## src/rtl/io_wait_controller_pkg.sv

```systemverilog
// Shared definitions for the blocking-input wait controller:
// I/O opcodes, FSM state encoding and the opcode field extractor.
package io_wait_controller_pkg;

  localparam int unsigned OP_W = 6;

  // Opcodes of the two blocking input instructions
  localparam logic [OP_W-1:0] OP_INPUTB  = 6'h30;
  localparam logic [OP_W-1:0] OP_READKEY = 6'h31;

  typedef enum logic [1:0] {
    ST_IDLE     = 2'd0,
    ST_WAIT_RX  = 2'd1,
    ST_WAIT_KEY = 2'd2
  } wait_state_e;

  // Opcode lives in the top six bits of the instruction word
  function automatic logic [OP_W-1:0] inst_op(input logic [31:0] inst);
    return inst[31:26];
  endfunction

endpackage

```

## src/rtl/io_sync_fifo.sv

```systemverilog
// Synchronous FIFO with drop-on-full and a sticky overflow flag.
// Ports:
//   clk, rst_n       clock, async active-low reset
//   push, push_data  write strobe and data (dropped when full without a pop)
//   pop              read strobe (ignored when empty)
//   ovf_clr          clears overflow; a same-cycle drop keeps it set
//   head             oldest entry (valid when !empty)
//   full, empty      occupancy flags
//   count            occupancy, 0..DEPTH
//   overflow         sticky: a push was dropped
module io_sync_fifo #(
  parameter int unsigned WIDTH = 8,
  parameter int unsigned DEPTH = 16
) (
  input  logic                     clk,
  input  logic                     rst_n,
  input  logic                     push,
  input  logic [WIDTH-1:0]         push_data,
  input  logic                     pop,
  input  logic                     ovf_clr,
  output logic [WIDTH-1:0]         head,
  output logic                     full,
  output logic                     empty,
  output logic [$clog2(DEPTH):0]   count,
  output logic                     overflow
);

  localparam int unsigned PTR_W = $clog2(DEPTH);
  localparam int unsigned CNT_W = PTR_W + 1;

  logic [WIDTH-1:0] mem [DEPTH];
  logic [PTR_W-1:0] wr_ptr;
  logic [PTR_W-1:0] rd_ptr;
  logic             do_push;
  logic             do_pop;
  logic             drop;

  assign full  = (count == CNT_W'(DEPTH));
  assign empty = (count == '0);
  assign head  = mem[rd_ptr];

  // A pop frees the slot this cycle, so a push into a full FIFO is accepted alongside it
  assign do_pop  = pop && !empty;
  assign do_push = push && (!full || do_pop);
  assign drop    = push && full && !do_pop;

  // Storage carries no reset; only pointers and count define validity
  always_ff @(posedge clk) begin
    if (do_push) begin
      mem[wr_ptr] <= push_data;
    end
  end

  // Pointers wrap naturally since DEPTH is a power of two
  always_ff @(posedge clk or negedge rst_n) begin
    if (!rst_n) begin
      wr_ptr <= '0;
      rd_ptr <= '0;
      count  <= '0;
    end else begin
      if (do_push) wr_ptr <= wr_ptr + PTR_W'(1);
      if (do_pop)  rd_ptr <= rd_ptr + PTR_W'(1);
      case ({do_push, do_pop})
        2'b10:   count <= count + CNT_W'(1);
        2'b01:   count <= count - CNT_W'(1);
        default: count <= count;
      endcase
    end
  end

  // Set wins over clear
  always_ff @(posedge clk or negedge rst_n) begin
    if (!rst_n) begin
      overflow <= 1'b0;
    end else if (drop) begin
      overflow <= 1'b1;
    end else if (ovf_clr) begin
      overflow <= 1'b0;
    end
  end

endmodule

```

## src/rtl/io_wait_controller.sv

```systemverilog
// Blocking input controller for INPUTB (UART RX) and READKEY (keyboard).
// Buffers each source in a FIFO, freezes the pipeline while the decode-stage
// instruction has no data, and pops one entry per advancing instruction.
// Ports:
//   clk, rst_n               clock, async active-low reset
//   inst, inst_valid         decode-stage instruction and its valid flag
//   advance                  decode moves forward this cycle
//   rx_push, rx_byte         UART receive strobe/data
//   key_push, key_code       keyboard strobe/scan code
//   ovf_clr                  clears both overflow flags
//   freeze                   combinational stall request (0 during reset)
//   io_data, io_data_valid   popped value for writeback, one cycle after pop
//   rx_overflow, key_overflow sticky drop flags
//   rx_count                 RX FIFO occupancy
//   wait_cycles              saturating count of cycles spent waiting
module io_wait_controller
  import io_wait_controller_pkg::*;
#(
  parameter int unsigned RX_DEPTH   = 16,
  parameter int unsigned KEY_DEPTH  = 4,
  parameter int unsigned WAIT_CNT_W = 16
) (
  input  logic                        clk,
  input  logic                        rst_n,
  input  logic [31:0]                 inst,
  input  logic                        inst_valid,
  input  logic                        advance,
  input  logic                        rx_push,
  input  logic [7:0]                  rx_byte,
  input  logic                        key_push,
  input  logic [7:0]                  key_code,
  input  logic                        ovf_clr,
  output logic                        freeze,
  output logic [7:0]                  io_data,
  output logic                        io_data_valid,
  output logic                        rx_overflow,
  output logic                        key_overflow,
  output logic [$clog2(RX_DEPTH):0]   rx_count,
  output logic [WAIT_CNT_W-1:0]       wait_cycles
);

  localparam int unsigned DATA_W = 8;

  wait_state_e state;
  wait_state_e state_d;

  logic [OP_W-1:0]              op;
  logic                         is_rx;
  logic                         is_key;
  logic                         pop_rx;
  logic                         pop_key;
  logic [DATA_W-1:0]            rx_head;
  logic [DATA_W-1:0]            key_head;
  logic                         rx_empty;
  logic                         key_empty;
  logic                         rx_full_unused;
  logic                         key_full_unused;
  logic [$clog2(KEY_DEPTH):0]   key_count_unused;
  logic                         inst_low_unused;

  // Only the opcode field matters here
  assign inst_low_unused = ^inst[25:0];

  assign op     = inst_op(inst);
  assign is_rx  = inst_valid && (op == OP_INPUTB);
  assign is_key = inst_valid && (op == OP_READKEY);

  // Registered occupancy: a same-cycle push does not release the stall
  assign freeze = rst_n && ((is_rx && rx_empty) || (is_key && key_empty));

  assign pop_rx  = is_rx && !rx_empty && advance;
  assign pop_key = is_key && !key_empty && advance;

  io_sync_fifo #(
    .WIDTH (DATA_W),
    .DEPTH (RX_DEPTH)
  ) u_rx_fifo (
    .clk       (clk),
    .rst_n     (rst_n),
    .push      (rx_push),
    .push_data (rx_byte),
    .pop       (pop_rx),
    .ovf_clr   (ovf_clr),
    .head      (rx_head),
    .full      (rx_full_unused),
    .empty     (rx_empty),
    .count     (rx_count),
    .overflow  (rx_overflow)
  );

  io_sync_fifo #(
    .WIDTH (DATA_W),
    .DEPTH (KEY_DEPTH)
  ) u_key_fifo (
    .clk       (clk),
    .rst_n     (rst_n),
    .push      (key_push),
    .push_data (key_code),
    .pop       (pop_key),
    .ovf_clr   (ovf_clr),
    .head      (key_head),
    .full      (key_full_unused),
    .empty     (key_empty),
    .count     (key_count_unused),
    .overflow  (key_overflow)
  );

  // State register
  always_ff @(posedge clk or negedge rst_n) begin
    if (!rst_n) begin
      state <= ST_IDLE;
    end else begin
      state <= state_d;
    end
  end

  // Next state re-derived from the current instruction every cycle, so a
  // flush, bubble or data arrival all fall back to IDLE
  always_comb begin
    state_d = ST_IDLE;
    if (is_rx && rx_empty) begin
      state_d = ST_WAIT_RX;
    end else if (is_key && key_empty) begin
      state_d = ST_WAIT_KEY;
    end
  end

  // Writeback data; the opcodes are exclusive so at most one pop per cycle
  always_ff @(posedge clk or negedge rst_n) begin
    if (!rst_n) begin
      io_data       <= '0;
      io_data_valid <= 1'b0;
    end else begin
      io_data_valid <= pop_rx || pop_key;
      if (pop_rx) begin
        io_data <= rx_head;
      end else if (pop_key) begin
        io_data <= key_head;
      end
    end
  end

  // Saturating stall-cycle counter
  always_ff @(posedge clk or negedge rst_n) begin
    if (!rst_n) begin
      wait_cycles <= '0;
    end else if ((state != ST_IDLE) && (wait_cycles != {WAIT_CNT_W{1'b1}})) begin
      wait_cycles <= wait_cycles + WAIT_CNT_W'(1);
    end
  end

endmodule

```

## config.mk

```make
export PLATFORM = ihp-sg13g2
export DESIGN_NAME = io_wait_controller
export DESIGN_NICKNAME = d
export VERILOG_FILES = /design/src/rtl/io_wait_controller_pkg.sv /design/src/rtl/io_sync_fifo.sv /design/src/rtl/io_wait_controller.sv
export SDC_FILE = /design/constraint.sdc
export NUM_CORES = 1
export LEC_CHECK = 0
export BUFFER_PORTS_ARGS = -buffer_cell sg13g2_buf_2
export CELL_PAD_IN_SITES_DETAIL_PLACEMENT = 0
export CELL_PAD_IN_SITES_GLOBAL_PLACEMENT = 1
export CORE_ASPECT_RATIO = 1.4
export CORE_MARGIN = 35
export CORE_UTILIZATION = 55
export DETAILED_ROUTE_END_ITERATION = 7
export MAX_ROUTING_LAYER = Metal4
export PLACE_DENSITY_LB_ADDON = 0.3
export SLEW_MARGIN = 20
export SYNTH_ARGS = -nofsm -noshare
export SYNTH_HDL_FRONTEND = slang
export SYNTH_SLANG_ARGS = --single-unit
export TNS_END_PERCENT = 20
```

## constraint.sdc

```tcl
create_clock -name clk -period 2.3 [get_ports clk]
set_input_delay 0.115 -clock clk [delete_from_list [all_inputs] [get_ports clk]]
set_output_delay 0.115 -clock clk [all_outputs]
set_load 0.01 [all_outputs]
```

==> results of run 1 <==
[per-layer routing]
layer	up-vias	global-route usage (%)
Metal1	3054	-
Metal2	2720	15.55
Metal3	45	9.172
Metal4	0	0.04049
Metal5	-	-
[Yosys cell counts (2+ instances only)]
master / number / area share [%]
nor2_2: 3 / 0.18
inv_1: 21 / 0.63
nor4_2: 3 / 0.36
nand2_1: 16 / 0.64
buf_1: 16 / 0.64
nand3b_1: 5 / 0.35
nand4_1: 14 / 0.84
buf_8: 15 / 1.9
xor2_1: 5 / 0.40
nand2b_1: 7 / 0.35
dlygate4sd2_1: 8 / 0.64
mux4_1: 48 / 10
buf_2: 11 / 0.55
and3_1: 4 / 0.28
mux2_1: 181 / 18
and4_1: 5 / 0.40
o21ai_1: 11 / 0.55
nor2_1: 16 / 0.64
nor4_1: 2 / 0.12
a21oi_1: 14 / 0.70
nand3_1: 16 / 0.80
buf_4: 17 / 1.4
or2_1: 4 / 0.20
nor3_1: 4 / 0.20
nor2b_1: 7 / 0.35
or4_1: 2 / 0.16
dfrbpq_1: 209 / 56
nand2_2: 2 / 0.12
xnor2_1: 16 / 1.3
[cell families after synthesis]
logic type      share of synthesized area (%)
buf+inv                                 5.998
simple gates                            6.536
mux                                     28.08
other cells                           0.03985
flops                                   56.22
xor+xnor                                1.674
compound gates                          1.454
[area by class of cell]
type                    instances  area [um^2]  area share [%]
clock buffers                  34         1433           6.862
clock inverters                 1        5.443         0.02606
inverters                      21        114.3          0.5473
multi-input cells             396         6873           32.90
flip-flops and latches        209        10240           49.02
tie cells                     160         1161           5.559
repair buffers                124         1061           5.082
[power by group through the flow]
stage,sequential (mW),combinational (mW),clock (mW)
floorplan,7.42,1.91,0
global placement,7.56,2.11,0
detailed placement,7.66,2.17,0
CTS,7.62,2.20,3.03
global route,7.73,2.37,3.16
finish,7.60,2.17,3.01
[worst min-delay path by stage]
stage | from | end | cells past startpoint
global placement | ovf_clr | u_key_fifo.overflow | 2
global route | rx_byte[6] | u_rx_fifo.mem[1][6] | 2
CTS | rx_byte[4] | u_rx_fifo.mem[9][4] | 2
floorplan | ovf_clr | u_key_fifo.overflow | 1
detailed placement | ovf_clr | u_key_fifo.overflow | 2
finish | rx_byte[6] | u_rx_fifo.mem[1][6] | 2
[sequential cells by signal (all words and copies together) (netlist names), 2 cells and up]
name and flops:
io_data 8, u_key_fifo.count 3, wait_cycles 16, u_rx_fifo.mem 128, u_key_fifo.mem 32, u_key_fifo.rd_ptr 2
u_rx_fifo.count 5, u_key_fifo.wr_ptr 2, state 2, u_rx_fifo.wr_ptr 4, u_rx_fifo.rd_ptr 4
[worst max-delay path, cell delays in order, from the launching register on]
cell,delay [ns]
dfrbpq_1,0.22
nor4_2,0.28
nand2_2,0.14
nand2b_2,0.19
buf_1,0.17
nand3b_1,0.07
buf_1,0.27
mux2_1,0.23
[stage by stage]
stage | setup slack (ns) | cell area [um^2] | utilization (%)
6_report | 0.5994 | 20890 | 64.24
5_1_grt | 0.4941 | 20890 | 64.24
4_1_cts | 0.6080 | 20820 | 64.04
3_5_place_dp | 0.4124 | 19370 | 59.56
3_3_place_gp | 0.4552 | 19370 | 59.56
2_1_floorplan | 1.024 | 19370 | -
==> impl_metrics.json, run 1 <==
{
  "final_cell_mix": "209 x dfrbpq_1, 181 x mux2_1, 160 x tiehi",
  "nFillCells": 1449,
  "synth.yosys.seq_area_share_pct": 56.22,
  "power_frac_clock_pct": 23.5,
  "finalNonFillerCells": 945,
  "io_pins": 88,
  "die_height_um": 285.3,
  "path_class": "reg -> reg",
  "crit_required_ns": 2.47,
  "relSlewSlack_pct": 67.14,
  "metal2_length_mm": 16.38,
  "cap_violations": 0,
  "cts_tree": "done",
  "clkLatencyLatePin_ns": 0.30,
  "swShare_pct": 18.46,
  "cts_buffer_depth": 3,
  "final_common_cell": "dfrbpq_1",
  "cp.arrival_ns": 1.87,
  "antenna_found_initial": 0,
  "antenna_cells": 0,
  "drc_errors": 0,
  "area_growth_pct": 14.70,
  "die_w_um": 223.8,
  "finalSetupTns_ns": 0,
  "core_um2": 32510,
  "cts-root-buf": "buf_8",
  "post-place-cells": 905,
  "timing.fmax_mhz": 588.0,
  "wl_per_cell_um": 30.86,
  "numPortBuffers": 61,
  "r2r-start": "u_rx_fifo.count[2]",
  "synthFlopType": "dfrbpq_1",
  "drive_gt1_share_pct": 11.85,
  "ff2ff_setup_slack_ns": 0.60,
  "worstMarginPinSlew_ns": 0.8240,
  "cts_num_sinks": 209,
  "nets": 999,
  "wl_metal3_mm": 12.51,
  "overflow": 0,
  "start_util_pct": 56.01,
  "synth_seq_cells": 209,
  "track_usage_pct": 8.333,
  "r2r_cells": 7,
  "power.internal_mw": 10.42,
  "grt_pass1_vias": 6377,
  "netlist_area_um2": 18210,
  "p_seq_share_pct": 59.5,
  "drv_slew": 0,
  "power_mw": 12.78,
  "num_rows": 56,
  "dpl.hpwl_mm": 22.66,
  "vias_per_cell": 6.158,
  "grt_pass1_wl_mm": 45.93,
  "yosysWarnings": 1,
  "holdWs_ns": 0.02132,
  "crit_path_start": "u_rx_fifo.count[2]",
  "dr.first_iter.drc_count": 240,
  "switchingPower_mw": 2.360,
  "clk_pin_slew_worst_paths_ns": 0.03,
  "htree_levels": 2,
  "critPathCapture": "u_rx_fifo.mem[8][3]",
  "setup_viol": 0,
  "p_leak_nw": 881.6,
  "power_per_cell_area_nw_per_um2": 612.1,
  "routabilityCongestion": 0.6421,
  "clock_skew_ns": 0.008860,
  "combPwrFrac_pct": 17.0,
  "nWellTaps": 0,
  "vdd_drop_max_v": 0.004173,
  "routed_wl_mm": 29.16,
  "drtPass1Iterations": 4,
  "cts_resized": 0,
  "period_share_pct": 73.94,
  "outcome": "finished, final reports clean",
  "grt_start_max_net_pins": 9,
  "crit_fanout": 8,
  "cts-buffers-inserted": 32,
  "startpoint_type": "flop",
  "postCtsHoldBufs": 1,
  "synth_cells": 695,
  "hp-class": "in -> reg",
  "ys_types": 42,
  "postCtsSetupRepairBufs": 0,
  "rsz0062_at_grt": "false",
  "layout_min_cycle_time_ns": 1.701,
  "antenna_left": 0,
  "metal4_length_um": 268,
  "top_layer_used": "Metal4",
  "drv_fanout": 0,
  "final_hold_viol_count": 0,
  "dieArea_um2": 63850,
  "vias": 5819,
  "syn_avg_cell_area_um2": 26.20,
  "r2r-end": "u_rx_fifo.mem[8][3]",
  "crit_path_end_kind": "flop"
}
(Power assumes the default switching activity.)
==> inputs of run 2 (changes only) <==
--- a/config.mk
+++ b/config.mk
@@ -10,7 +10,7 @@
 export CELL_PAD_IN_SITES_GLOBAL_PLACEMENT = 1
 export CORE_ASPECT_RATIO = 1.4
 export CORE_MARGIN = 35
-export CORE_UTILIZATION = 55
+export CORE_UTILIZATION = 51
 export DETAILED_ROUTE_END_ITERATION = 7
 export MAX_ROUTING_LAYER = Metal4
 export PLACE_DENSITY_LB_ADDON = 0.3
==> constraint.sdc (replaced) <==
create_clock -name clk -period 1.7 [get_ports clk]
set_input_delay 0.085 -clock clk [delete_from_list [all_inputs] [get_ports clk]]
set_output_delay 0.085 -clock clk [all_outputs]
set_load 0.01 [all_outputs]
==> impl_metrics.json, run 2 (synthesized netlist as in run 1, its figures left out) <==
{
  "final_common_cell": "dfrbpq_1",
  "cp.arrival_ns": 1.41,
  "core_um2": 34940,
  "antenna_left": 0,
  "dieArea_um2": 67440,
  "holdCritStartpoint": "inst[27]",
  "htree_levels": 2,
  "wl_per_cell_um": 30.84,
  "track_usage_pct": 7.975,
  "drv_fanout": 0,
  "grt_start_max_net_pins": 9,
  "drc_errors": 0,
  "cts_buffer_depth": 3,
  "setup_viol": 0,
  "antenna_cells": 0,
  "drtPass1Iterations": 4,
  "crit_fanout": 5,
  "nets": 1019,
  "finalNonFillerCells": 965,
  "overflow": 0,
  "layout_min_cycle_time_ns": 1.491,
  "clock_skew_ns": 0.01048,
  "drv_slew": 0,
  "cap_violations": 0,
  "r2r_cells": 7,
  "crit_path_start": "u_rx_fifo.count[2]",
  "top_regs": "u_rx_fifo.mem: 128 flops, u_key_fifo.mem: 32 flops, wait_cycles: 16 flops",
  "routed_wl_mm": 29.76,
  "drive_gt1_share_pct": 13.37,
  "r2r-start": "u_rx_fifo.count[2]",
  "post-place-cells": 913,
  "antenna_found_initial": 0,
  "crit_chain": "nor4_2, buf_1, nor2b_1, nand3_1, a21oi_1, buf_2",
  "nWellTaps": 0,
  "metal4_length_um": 412,
  "hp-class": "in -> reg",
  "path_class": "reg -> out",
  "startpoint_type": "flop",
  "vdd_drop_max_v": 0.005854,
  "io_pins": 88,
  "slowest_delay_ns": 0.21,
  "routabilityCongestion": 0.6554,
  "start_util_pct": 52.12,
  "rsz0062_at_grt": "false",
  "largest_register_ffs": 128,
  "grt_pass1_vias": 6477,
  "vias_per_cell": 6.067,
  "outcome": "finished, final reports clean",
  "clk_pin_slew_worst_paths_ns": 0.03,
  "period_share_pct": 87.73,
  "cts_num_sinks": 209,
  "cts-buffers-inserted": 32,
  "whs_path_depth": 4,
  "regArea_um2": 10240,
  "multi_input_area_um2": 6873,
  "numPortBuffers": 61,
  "timing.fmax_mhz": 670.5,
  "wl_metal3_mm": 12.50,
  "relSlewSlack_pct": 76.80,
  "final_cell_mix": "209 x dfrbpq_1, 181 x mux2_1, 160 x tiehi",
  "dr.first_iter.drc_count": 255,
  "slowest_stage": "dfrbpq_1",
  "num_rows": 58,
  "area_growth_pct": 16.74,
  "die_height_um": 293.6,
  "finalSetupTns_ns": 0,
  "p_leak_nw": 1013,
  "nFillCells": 1646,
  "final_hold_viol_count": 0,
  "metal2_length_mm": 16.84,
  "die_w_um": 229.7,
  "holdWs_ns": 0.04168,
  "vias": 5855,
  "crit_required_ns": 1.62,
  "crit_path_end_kind": "output port",
  "clkLatencyLatePin_ns": 0.30,
  "grt_pass1_wl_mm": 46.17,
  "worstMarginPinSlew_ns": 0.5816,
  "cts_tree": "done",
  "top_register": "u_rx_fifo.mem",
  "power_per_cell_area_nw_per_um2": 814.5,
  "cts-root-buf": "buf_8",
  "dpl.hpwl_mm": 23.24
}
-- run 2: where the power goes --
| part | switching [mW] | internal (mW) |
|---|---|---|
| logic | 1.02 | 1.94 |
| clock network | 1.38 | 2.68 |
| registers | 0.791 | 9.50 |
| total | 3.19 | 14.1 |
-- run 2: critical path: cells and delay by family (launching register included) --
| family | cells | cell delay (ns) |
|---|---|---|
| AO/OA/AOI/OAI | 1 | 0.10 |
| buffers and inverters | 2 | 0.26 |
| AND/OR/NAND/NOR | 3 | 0.54 |
| flip-flops | 1 | 0.21 |
-- run 2: metrics by stage --
stage | total power, mW | instance area (um^2) | util [%] | setup slack, ns
finish | 17.31 | 21260 | 60.85 | 0.2085
global route | 17.98 | 21260 | 60.85 | 0.1013
CTS | 17.43 | 21260 | 60.85 | 0.1981
detailed placement | 13.32 | 19540 | 55.94 | 0.1502
global placement | 13.07 | 19540 | 55.94 | 0.1765
floorplan | 12.62 | 19370 | - | 0.4235
-- run 2: routing by layer --
layer   track usage [%]  share of wire, %  up-vias
Metal1                -                 -     3107
Metal2            15.03                57     2685
Metal3            8.659                42       63
Metal4          0.07040               1.4        0
Metal5                -                 0        -
-- run 2: final timing paths --
path | end | slack, ns
setup / recovery | freeze | 0.21
hold / removal | state[0] | 0.04
setup reg to reg | u_rx_fifo.mem[8][2] | 0.25
hold reg to reg | u_rx_fifo.overflow | 0.29
max in group asynchronous | u_key_fifo.rd_ptr[1] | 1.21
min in group asynchronous | state[0] | 0.17
-- run 2: layout make-up --
| cell class | instances | area share (%) |
|---|---|---|
| flip-flops and latches | 209 | 48.16 |
| multi-input cells | 396 | 32.33 |
| clock buffers | 34 | 6.742 |
| repair buffers | 144 | 6.742 |
| tie cells | 160 | 5.462 |
| inverters | 21 | 0.5377 |
| clock inverters | 1 | 0.02560 |
-- run 2: timing repair --
action	4_1_cts	5_1_grt
setup buffers	0	0
gates resized for setup	0	0
hold buffers	17	0
hold endpoints to repair	45	0
==> inputs of run 3 (changes only) <==
--- a/config.mk
+++ b/config.mk
@@ -14,6 +14,7 @@
 export DETAILED_ROUTE_END_ITERATION = 7
 export MAX_ROUTING_LAYER = Metal4
 export PLACE_DENSITY_LB_ADDON = 0.3
+export RECOVER_POWER = 25
 export SLEW_MARGIN = 20
 export SYNTH_ARGS = -nofsm -noshare
 export SYNTH_HDL_FRONTEND = slang
==> impl_metrics.json, run 3 (synthesized netlist as in run 1, its figures left out) <==
{
  "outcome": "finished, final reports clean",
  "area_growth_pct": 16.52,
  "clkLatencyLatePin_ns": 0.30,
  "placed_area_um2": 19540,
  "final_hold_viol_count": 0,
  "htree_levels": 2,
  "die_w_um": 229.7,
  "finish.instance_area_um2": 21220,
  "drv_fanout": 0,
  "swShare_pct": 18.46,
  "routabilityCongestion": 0.6554,
  "power.internal_mw": 14.11,
  "finalSetupTns_ns": 0,
  "drtPass1Iterations": 4,
  "antenna_left": 0,
  "timing.fmax_mhz": 670.7,
  "hp-class": "in -> reg",
  "track_usage_pct": 7.975,
  "cts_num_sinks": 209,
  "p_leak_nw": 1014,
  "vias": 5873,
  "vias_per_cell": 6.086,
  "cap_violations": 0,
  "relSlewSlack_pct": 76.80,
  "top_regs": "u_rx_fifo.mem: 128 flops, u_key_fifo.mem: 32 flops, wait_cycles: 16 flops",
  "crit_path_end_kind": "output port",
  "drc_errors": 0,
  "final_cell_mix": "209 x dfrbpq_1, 181 x mux2_1, 160 x tiehi",
  "wl_per_cell_um": 30.79,
  "power_frac_clock_pct": 23.5,
  "postCtsSetupRepairBufs": 0,
  "setup_viol": 0,
  "preCtsSetupSlack_ns": 0.1502,
  "crit_required_ns": 1.62,
  "power_per_cell_area_nw_per_um2": 815.4,
  "drv_slew": 0,
  "rsz0062_at_grt": "false",
  "startpoint_type": "flop",
  "dr.first_iter.drc_count": 269,
  "path_class": "reg -> out",
  "grt_start_max_net_pins": 9,
  "grt_pass1_wl_mm": 46.17,
  "clock_skew_ns": 0.01128,
  "core_um2": 34940,
  "final_util_pct": 60.73,
  "fin_ws_ns": 0.2090,
  "numPortBuffers": 61,
  "cts_buffer_depth": 3,
  "p_seq_share_pct": 59.5,
  "worstMarginPinSlew_ns": 0.5818,
  "dpl.hpwl_mm": 23.24,
  "crit_fanout": 5,
  "io_pins": 88,
  "cts_tree": "done",
  "routed_wl_mm": 29.71,
  "grt_pass1_vias": 6477,
  "nWellTaps": 0,
  "vdd_drop_max_v": 0.005853,
  "dieArea_um2": 67440,
  "power_mw": 17.30,
  "clk_pin_slew_worst_paths_ns": 0.03,
  "overflow": 0,
  "cp.arrival_ns": 1.41,
  "period_share_pct": 87.71,
  "antenna_found_initial": 0,
  "largest_register_ffs": 128,
  "layout_min_cycle_time_ns": 1.491,
  "cts-buffers-inserted": 32,
  "cts-root-buf": "buf_8",
  "nets": 1019,
  "switchingPower_mw": 3.195,
  "die_height_um": 293.6,
  "combPwrFrac_pct": 17.0,
  "drive_gt1_share_pct": 11.09,
  "num_rows": 58,
  "antenna_cells": 0,
  "start_util_pct": 52.12,
  "top_register": "u_rx_fifo.mem",
  "final_common_cell": "dfrbpq_1"
}
[run 3: worst paths after layout]
path                                          from              endpoint  slack, ns  cells past startpoint
worst max-delay path            u_rx_fifo.count[2]                freeze       0.21                      6
worst min-delay path                      inst[27]              state[0]       0.04                      4
worst max register to register  u_rx_fifo.count[2]   u_rx_fifo.mem[8][2]       0.25                      7
worst min register to register  u_rx_fifo.overflow    u_rx_fifo.overflow       0.29                      2
max in group asynchronous                    rst_n  u_key_fifo.rd_ptr[1]       1.17                      3
min in group asynchronous                    rst_n              state[0]       0.21                      2
[run 3: metal layers]
metal	GRT usage, %	vias up	wire, um
Metal1	-	3112	-
Metal4	0.07040	0	433
Metal2	15.03	2691	16800
Metal3	8.659	70	12480
Metal5	-	-	0
[run 3: power by group through the flow]
| stage | registers [mW] | logic (mW) | clock network (mW) |
|---|---|---|---|
| floorplan | 10.0 | 2.58 | 0 |
| detailed placement | 10.4 | 2.95 | 0 |
| global placement | 10.2 | 2.85 | 0 |
| CTS | 10.3 | 3.01 | 4.11 |
| finish | 10.3 | 2.95 | 4.06 |
| global route | 10.5 | 3.23 | 4.29 |
[run 3: cell type report]
| type | instances | area [um^2] |
|---|---|---|
| Clock buffer | 34 | 1433 |
| Clock inverter | 1 | 5.443 |
| Fill cell | 1651 | 13720 |
| Inverter | 21 | 114.3 |
| Multi-Input combinational cell | 396 | 6873 |
| Sequential cell | 209 | 10240 |
| Tie cell | 160 | 1161 |
| Timing Repair Buffer | 144 | 1393 |
[run 3: per-stage QoR]
step,instances,hold WS [ns]
final,965,0.04085
after CTS,965,0.01495
after detailed placement,913,0.2450
after global placement,913,0.2412
after global routing,965,0.01047
after floorplan,854,0.1660
[run 3: worst max-delay path, stage by stage, from the launching register on]
cell	delay [ns]
dfrbpq_1	0.21
nor4_2	0.19
buf_1	0.15
nor2b_1	0.19
nand3_1	0.16
a21oi_1	0.10
buf_2	0.11
[run 3: what timing repair did]
action,4_1_cts,5_1_grt
hold buffers,17,0
hold endpoints to repair,45,0
setup endpoints to repair,0,0
resized for setup,0,0
